<file path="src/rtl/laser_enable_sequencer.sv">
// Purpose : sequences laser turn-on (DAC limit load, settle, enable) and latches over-current/config faults.
// Latency : every output is registered; outputs reflect the next-state decision one clk after inputs are sampled.
// Backpr.  : none; cfg_done/fault_clear are single-cycle strobes, ignored when they arrive in the wrong state.
//
// Ports:
//   clk, rstn       - 10 MHz system clock, synchronous active-low reset
//   enable_req      - host laser-on request (level)
//   over_current    - ADC over-current flag (level, clk-synchronous)
//   fault_clear     - host fault-clear strobe
//   cfg_done        - DAC limit-load complete strobe
//   cfg_start       - DAC limit-load request strobe (first CONFIG cycle)
//   laser_en        - laser drive permitted (ACTIVE only)
//   shutdown_n      - low while a fault is latched
//   state           - current state encoding
//   fault_cause     - 01 over-current, 10 config timeout, 00 none
//   fault_count     - saturating count of FAULT entries
module laser_enable_sequencer #(
    parameter int SETTLE_CYCLES = 1000,
    parameter int CFG_TIMEOUT   = 4095,
    parameter int OC_FILTER     = 4
) (
    input  logic       clk,
    input  logic       rstn,
    input  logic       enable_req,
    input  logic       over_current,
    input  logic       fault_clear,
    input  logic       cfg_done,
    output logic       cfg_start,
    output logic       laser_en,
    output logic       shutdown_n,
    output logic [2:0] state,
    output logic [1:0] fault_cause,
    output logic [7:0] fault_count
);

    localparam int TMO_NEED = $clog2(CFG_TIMEOUT + 1);
    localparam int SET_NEED = $clog2(SETTLE_CYCLES + 1);
    localparam int TMO_W    = (TMO_NEED > 12) ? TMO_NEED : 12;
    localparam int SET_W    = (SET_NEED > 16) ? SET_NEED : 16;

    // Counters start at 0 on the first cycle of a state, so the last
    // permitted cycle is at count N-1.
    localparam logic [TMO_W-1:0] TMO_LAST = TMO_W'(CFG_TIMEOUT - 1);
    localparam logic [SET_W-1:0] SET_LAST = SET_W'(SETTLE_CYCLES - 1);
    localparam logic [7:0]       OC_MAX   = 8'(OC_FILTER);

    typedef enum logic [2:0] {
        ST_IDLE   = 3'd0,
        ST_CONFIG = 3'd1,
        ST_SETTLE = 3'd2,
        ST_ACTIVE = 3'd3,
        ST_FAULT  = 3'd4
    } state_t;

    state_t           state_q;
    state_t           state_d;
    logic [1:0]       cause_d;
    logic [7:0]       oc_cnt;
    logic [TMO_W-1:0] tmo_cnt;
    logic [SET_W-1:0] set_cnt;
    logic             oc_qual;
    logic             fault_entry;

    assign state       = state_q;
    assign oc_qual     = (oc_cnt == OC_MAX);
    assign fault_entry = (state_d == ST_FAULT) && (state_q != ST_FAULT);

    always_comb begin
        state_d = state_q;
        cause_d = fault_cause;
        // A qualified over-current overrides every other transition.
        if (oc_qual && (state_q != ST_FAULT)) begin
            state_d = ST_FAULT;
            cause_d = 2'b01;
        end else begin
            case (state_q)
                ST_IDLE: begin
                    if (enable_req) state_d = ST_CONFIG;
                end
                ST_CONFIG: begin
                    if (!enable_req) begin
                        state_d = ST_IDLE;
                    end else if (cfg_done) begin
                        state_d = ST_SETTLE;
                    end else if (tmo_cnt == TMO_LAST) begin
                        state_d = ST_FAULT;
                        cause_d = 2'b10;
                    end
                end
                ST_SETTLE: begin
                    if (!enable_req) begin
                        state_d = ST_IDLE;
                    end else if (set_cnt == SET_LAST) begin
                        state_d = ST_ACTIVE;
                    end
                end
                ST_ACTIVE: begin
                    if (!enable_req) state_d = ST_IDLE;
                end
                ST_FAULT: begin
                    // Clear only once the host has dropped the request and
                    // the over-current condition is gone.
                    if (fault_clear && !enable_req && !over_current) begin
                        state_d = ST_IDLE;
                        cause_d = 2'b00;
                    end
                end
                default: begin
                    state_d = ST_IDLE;
                    cause_d = 2'b00;
                end
            endcase
        end
    end

    always_ff @(posedge clk) begin
        if (!rstn) begin
            state_q     <= ST_IDLE;
            oc_cnt      <= 8'd0;
            tmo_cnt     <= '0;
            set_cnt     <= '0;
            cfg_start   <= 1'b0;
            laser_en    <= 1'b0;
            shutdown_n  <= 1'b1;
            fault_cause <= 2'b00;
            fault_count <= 8'd0;
        end else begin
            state_q <= state_d;

            if (!over_current) begin
                oc_cnt <= 8'd0;
            end else if (!oc_qual) begin
                oc_cnt <= oc_cnt + 8'd1;
            end

            // Counters restart on any state change, so each entry begins at 0.
            tmo_cnt <= ((state_d == ST_CONFIG) && (state_q == ST_CONFIG)) ?
                       tmo_cnt + TMO_W'(1) : '0;
            set_cnt <= ((state_d == ST_SETTLE) && (state_q == ST_SETTLE)) ?
                       set_cnt + SET_W'(1) : '0;

            // Outputs decoded from the next state so they line up with state.
            cfg_start   <= (state_d == ST_CONFIG) && (state_q != ST_CONFIG);
            laser_en    <= (state_d == ST_ACTIVE);
            shutdown_n  <= (state_d != ST_FAULT);
            fault_cause <= cause_d;

            if (fault_entry && (fault_count != 8'hFF)) begin
                fault_count <= fault_count + 8'd1;
            end
        end
    end

endmodule
</file>
<file path="config.mk">
export PLATFORM = asap7
export DESIGN_NAME = laser_enable_sequencer
export DESIGN_NICKNAME = d
export VERILOG_FILES = /design/src/rtl/laser_enable_sequencer.sv
export SDC_FILE = /design/constraint.sdc
export NUM_CORES = 1
export LEC_CHECK = 0
export ABC_AREA = 1
export ABC_CLOCK_PERIOD_IN_PS = 276
export BUFFER_PORTS_ARGS = -buffer_cell BUFx2_ASAP7_75t_R
export CAP_MARGIN = 10
export CORE_UTILIZATION = 35
export CORNER = TC
export CTS_CLUSTER_SIZE = 40
export DETAILED_ROUTE_END_ITERATION = 8
export PLACE_DENSITY = 0.65
export REMOVE_ABC_BUFFERS = 1
export SLEW_MARGIN = 40
export SYNTH_ARGS = -nofsm -noshare
export SYNTH_HDL_FRONTEND = slang
export SYNTH_SLANG_ARGS = --single-unit
</file>
<file path="constraint.sdc">
# times in ps, capacitances in fF
create_clock -name clk -period 276 [get_ports clk]
set_input_delay 27.6 -clock clk [delete_from_list [all_inputs] [get_ports clk]]
set_output_delay 27.6 -clock clk [all_outputs]
set_load 1 [all_outputs]
</file>
==> impl_metrics.py, run 1 <==
metrics = {
    "run_status": {
        "status": "complete, no violations",
    },
    "drt": {
        "wl_m2_um": 276,
        "wl_per_cell_um": 1.43,
        "wl_m4_um": 33,
        "drt_iter0_drc": 34,
        "remaining_drc_errors": 0,
        "vias_per_cell": 5.59,
        "ant_nets": 0,
        "wl_um": 640,
        "firstDrtPassIters": 4,
        "route.m3.wl_um": 316,
        "vias": 2510,
    },
    "sta": {
        "tightest_slew_ps": 96.2,
        "layout_min_cycle_time_ps": 267,
        "finClkSkew_ps": 3.69,
        "relSlewSlack_pct": 69.9,
        "hold_violations": 0,
        "setup_viol": 0,
        "period_share_pct": 96.8,
        "fin_hold_ws_ps": 6.88,
        "rsz0062_at_grt": "yes",
        "fmax_mhz": 3740,
        "maxSlewViolCount": 0,
        "fin_setup_tns_ps": 0,
    },
    "worst_setup_path": {
        "cp-end-kind": "register",
        "crit_required_ps": 321,
        "cp.buffers_inverters": 1,
        "rrSetupSlack_ps": 9,
        "arrival_ps": 312,
        "cpPeakStageDelay_ps": 79,
        "critPathMaxFanout": 12,
        "critical_path.startpoint_type": "register",
        "crit_chain": "AND2x4 -> NAND2x1 -> AO21x1 -> NOR2x2 -> OR3x1 -> BUFx6f -> NOR3x1",
        "crit_slowest_cell": "DFFHQNx2",
        "reg2reg_from": "state[2]",
        "cp_top_family": "simple AND/OR/NAND/NOR gates",
        "path_class": "register to register",
        "rr_worst_depth": 7,
        "r2r-end": "tmo_cnt[0]",
    },
    "worst_hold_path": {
        "holdCritStartpoint": "over_current",
        "min_path_cells": 3,
        "whs_endpoint": "oc_cnt[3]",
        "hold_class": "primary input to register",
    },
    "power_and_ir_drop": {
        "intPower_mw": 0.281,
        "power_switching_share_pct": 24.7,
        "p_clk_share_pct": 31.8,
        "vdd_drop_max_uv": 2660,
        "combPwrFrac_pct": 7.9,
        "p_leak_nw": 46.0,
        "power_frac_seq_pct": 60.3,
        "power.density_nw_per_um2": 7230,
        "p_switching_mw": 0.0921,
    },
    "yosys": {
        "synthCells": 316,
        "synthTopCellsByCount": "DFFHQNx1, NOR2x1, INVx1",
        "syn_avg_cell_area_um2": 0.142,
        "seq_area_frac_synth_pct": 33.7,
        "yosys_warnings": 1,
        "synthArstFlopShare_pct": 0,
        "synth.largest_area_cell": "DFFHQNx1",
        "syn_area_um2": 45.0,
        "synth_cell_types": 29,
        "ys_top_cells_by_area": "DFFHQNx1, NOR2x1, NAND3x1",
        "ys.flop_type": "DFFHQNx1",
        "netlist.area_leader.share_pct": 33.7,
        "ys_ff_latch": 52,
        "yosysMostFrequentCell": "DFFHQNx1",
    },
    "placement": {
        "dp_hpwl_um": 508,
        "portBuffers": 21,
        "gp_congestion": 0.528,
    },
    "final_layout": {
        "drive_gt1_share_pct": 36.8,
        "insertedDiodeCount": 0,
        "num-nets-final": 372,
        "n_fill_cell": 627,
        "areaGrowthSynthToFinish_pct": 14.6,
    },
    "global_routing": {
        "grt_start_max_net_pins": 16,
        "grtUsageTotal_pct": 4.79,
        "grt_pass1_wl_um": 1120,
        "grt_pass1_vias": 2502,
        "gr-total-overflow": 0,
    },
    "die": {
        "io_pins": 22,
        "rows": 41,
        "die-area_um2": 178,
        "dieHeight_um": 13.3,
        "core_area_um2": 125,
        "start_util_pct": 36.0,
        "die_w_um": 13.3,
    },
    "clocking": {
        "cts_inserted_buffers": 5,
        "clkTransAtPathRegs_ps": 29,
        "clock_path_buffers": 2,
        "root_buffer": "BUFx4",
        "htree_levels": 2,
        "cts.sinks": 52,
        "clk_latency_ps": 59,
        "cts_tree": "done",
    },
    "flow_run": {
        "drv_cap": 0,
    },
}
-- registers in the layout, indices dropped and copies added, names as in the netlist --
name and flops:
cfg_start 1, fault_cause 2, fault_count 8, laser_en 1, oc_cnt 8, set_cnt 16, shutdown_n 1, state 3
tmo_cnt 12
-- metal layers --
metal	GRT usage, %	part of all wire, %
M7	0	0
M3	9.53	49
M2	10.8	43
M6	0	0
M5	1.28	2.0
M4	1.75	5.2
-- cells by family (layout without fill, tap and decap cells) --
family	Yosys count	after routing	synth area share (%)
AOI/OAI and AO/OA	43	43	10.7
xor gates and xnor gates	28	28	9.98
buffers and inverters	51	102	7.19
DFF	52	52	33.7
and+or+nand+nor	142	142	38.5
-- power groups by stage --
stage / Sequential [mW] / Combinational [mW] / Clock, mW
6_report: 0.225 / 0.0293 / 0.119
3_5_place_dp: 0.235 / 0.0290 / 0
4_1_cts: 0.225 / 0.0295 / 0.122
5_1_grt: 0.225 / 0.0309 / 0.128
2_1_floorplan: 0.235 / 0.0207 / 0
3_3_place_gp: 0.235 / 0.0290 / 0
-- cell type report --
cell class	instances	area [µm²]	area share (%)
tap	82	2.39	4.64
inverter	46	2.23	4.33
sequential	52	15.2	29.5
clock inverter	1	0.0729	0.141
clock buffer	7	0.744	1.44
multi-input combinational	213	26.7	51.7
timing repair buffer	48	4.26	8.26
-- worst register-to-register path, stage delays in order, from the launching register on --
cell and delay [ps]:
DFFHQNx2 79, AND2x4 34, NAND2x1 11, AO21x1 23, NOR2x2 17, OR3x1 34
BUFx6f 34, NOR3x1 22
-- worst max path at each step --
stage                        start        endpoint  slack, ps  cells past startpoint
after floorplan           state[0]      tmo_cnt[0]        -65                      7
after global placement    state[0]  fault_count[0]         -2                      8
after detailed placement  state[0]  fault_count[0]         -8                      8
after CTS                 state[2]      tmo_cnt[1]          1                      7
after global routing      state[2]      tmo_cnt[0]         -3                      7
final                     state[2]      tmo_cnt[0]          9                      7
-- stage by stage --
step | std cells | utilization [%] | cell area (µm²) | setup slack, ps | total power [mW]
after floorplan | 311 | - | 44.0 | -64.6 | 0.255
after global placement | 433 | 39.9 | 49.9 | -2.34 | 0.264
after detailed placement | 433 | 39.9 | 49.9 | -8.03 | 0.264
after CTS | 445 | 40.9 | 51.1 | 1.39 | 0.376
final | 449 | 41.3 | 51.6 | 8.88 | 0.373
after global routing | 449 | 41.3 | 51.6 | -2.59 | 0.384
-- cells in the final DEF (no fill, tap or decap), types with 2 or more instances in the layout --
master and n:
OAI21x1 16, BUFx4 5, INVx3 3, AND3x1 10, NOR3x1 9, XOR2x2 16, XNOR2x2 12, NAND2x1 23
NAND2x2 3, NOR2x1 37, BUFx2 22, DFFHQNx1 49, INVx2 5, BUFx6f 6, INVx4 2, BUFx4f 3
AND2x2 9, OA21x2 3, NAND3x1 18, OR3x1 7, AO21x1 8, DFFHQNx2 3, INVx1 37, AOI21x1 15
NOR3x2 9, NOR2x2 13, BUFx3 19
-- what timing repair did --
item | in CTS | in global routing
hold endpoints to repair | 1 | 0
setup buffers | 3 | 4
gates resized for setup | 1 | 4
setup endpoints to repair | 8 | 27
hold buffers | 1 | 0
pin swaps | 0 | 2
Power figures use the tool's default switching activity.
==> run 2, diff against run 1 <==
- CORE_MARGIN: not set -> 0.5
==> run 2 against run 1 <==
Effect of this change: routed wire length down 0.94%; first-iteration DRC count down 2.9%; clock power about the same; sequential cell count unchanged; register-to-register slack worse by 2 ps; count of clock-buffer cells in the layout unchanged.
==> impl_metrics.py, run 2 (synthesis gave the netlist of run 1 again) <==
metrics = {
    "power_and_ir_drop": {
        "p_clk_share_pct": 31.9,
        "vdd_drop_max_uv": 4150,
        "power.density_nw_per_um2": 7220,
        "power_frac_seq_pct": 59.5,
        "p_leak_nw": 47.8,
        "p_switching_mw": 0.0907,
        "power_switching_share_pct": 24.0,
        "combPwrFrac_pct": 8.7,
        "intPower_mw": 0.287,
    },
    "sta": {
        "period_share_pct": 97.5,
        "layout_min_cycle_time_ps": 269,
        "tightest_slew_ps": 99.2,
        "fin_setup_tns_ps": 0,
        "fmax_mhz": 3720,
        "fin_hold_ws_ps": 8.40,
        "setup_viol": 0,
        "hold_violations": 0,
        "maxSlewViolCount": 0,
        "finClkSkew_ps": 3.28,
        "relSlewSlack_pct": 69.0,
        "rsz0062_at_grt": "yes",
    },
    "final_layout": {
        "num-nets-final": 379,
        "largest_register_ffs": 16,
        "insertedDiodeCount": 0,
        "areaGrowthSynthToFinish_pct": 16.4,
        "final_common_cell": "DFFHQNx1",
        "reg_top3": "set_cnt x16, tmo_cnt x12",
        "drive_gt1_share_pct": 37.5,
        "final_cell_mix": "DFFHQNx1, INVx1, NOR2x1",
        "top_register": "set_cnt",
    },
    "die": {
        "rows": 41,
        "io_pins": 22,
        "die_w_um": 12.3,
        "start_util_pct": 36.0,
        "die-area_um2": 152,
        "core_area_um2": 125,
        "dieHeight_um": 12.3,
    },
    "drt": {
        "vias": 2595,
        "drt_iter0_drc": 33,
        "wl_per_cell_um": 1.39,
        "ant_nets": 0,
        "vias_per_cell": 5.70,
        "remaining_drc_errors": 0,
        "firstDrtPassIters": 2,
        "wl_um": 634,
    },
    "worst_setup_path": {
        "rr_worst_depth": 10,
        "critical_path.startpoint_type": "register",
        "path_class": "register to register",
        "arrival_ps": 314,
        "critPathMaxFanout": 4,
        "crit_required_ps": 321,
        "cp-end-kind": "register",
    },
    "flow_run": {
        "drv_cap": 0,
    },
    "clocking": {
        "clk_latency_ps": 59,
        "htree_levels": 2,
        "root_buffer": "BUFx4",
        "clkTransAtPathRegs_ps": 27,
        "cts_inserted_buffers": 5,
        "clock_path_buffers": 2,
        "cts_tree": "done",
        "cts.sinks": 52,
    },
    "worst_hold_path": {
        "hold_class": "primary input to register",
        "min_path_cells": 3,
    },
    "placement": {
        "portBuffers": 21,
        "dp_hpwl_um": 502,
        "gp_congestion": 0.525,
    },
    "run_status": {
        "status": "complete, no violations",
    },
    "global_routing": {
        "grt_start_max_net_pins": 15,
        "grt_pass1_wl_um": 1080,
        "grtUsageTotal_pct": 5.51,
        "gr-total-overflow": 0,
        "grt_pass1_vias": 2538,
    },
}
## run 2: stage by stage
stage | worst slack [ps] | power, mW | util [%] | std cells | area (µm²)
after floorplan | -64.6 | 0.255 | - | 311 | 44.0
after global placement | -5.84 | 0.265 | 40.5 | 440 | 50.6
after detailed placement | -10.3 | 0.265 | 40.5 | 440 | 50.6
after CTS | -2.00 | 0.380 | 41.4 | 450 | 51.7
after global routing | -0.932 | 0.389 | 41.9 | 455 | 52.4
final | 6.89 | 0.378 | 41.9 | 455 | 52.4
## run 2: final timing paths
check | from | end | slack [ps]
min | over_current | oc_cnt[3] | 8
max reg2reg | state[1] | fault_count[5] | 7
min reg2reg | fault_count[7] | fault_count[7] | 60
max | state[1] | fault_count[5] | 7
## run 2: power groups by stage
| stage | Sequential (mW) | Combinational [mW] | Clock [mW] |
|---|---|---|---|
| final | 0.225 | 0.0328 | 0.120 |
| after global routing | 0.225 | 0.0342 | 0.130 |
| after CTS | 0.225 | 0.0312 | 0.124 |
| after detailed placement | 0.234 | 0.0308 | 0 |
| after global placement | 0.234 | 0.0307 | 0 |
| after floorplan | 0.235 | 0.0207 | 0 |
## run 2: worst max-delay path: stages, from the launching register on
cell and delay (ps):
DFFHQNx2 80, NAND2x2 24, BUFx6f 20, NOR2x2 14, INVx2 17, BUFx6f 21, AOI21x1 11, OAI21x1 13
BUFx3 26, NAND3x1 12, AOI21x1 15
## run 2: what timing repair did
action                                 CTS  global route
setup buffers                            2             5
pin swaps                                0             4
endpoints found under the hold margin    1             0
resized for setup                        2             3
setup endpoints to repair               19            14
hold buffers                             1             0
## run 2: final cells by class
| cell class | instances | area, µm² |
|---|---|---|
| repair buffers | 55 | 5.07 |
| clock buffers | 7 | 0.787 |
| fillers | 610 | 72.6 |
| multi-input cells | 213 | 26.7 |
| well taps | 82 | 2.39 |
| flip-flops and latches | 52 | 15.2 |
| inverters | 46 | 2.23 |
## run 2: layer usage
metal	GRT usage, %	wire length, µm
M7	0	0
M6	0	0
M3	11.4	321
M2	12.4	273
M4	1.70	28
M5	1.24	10
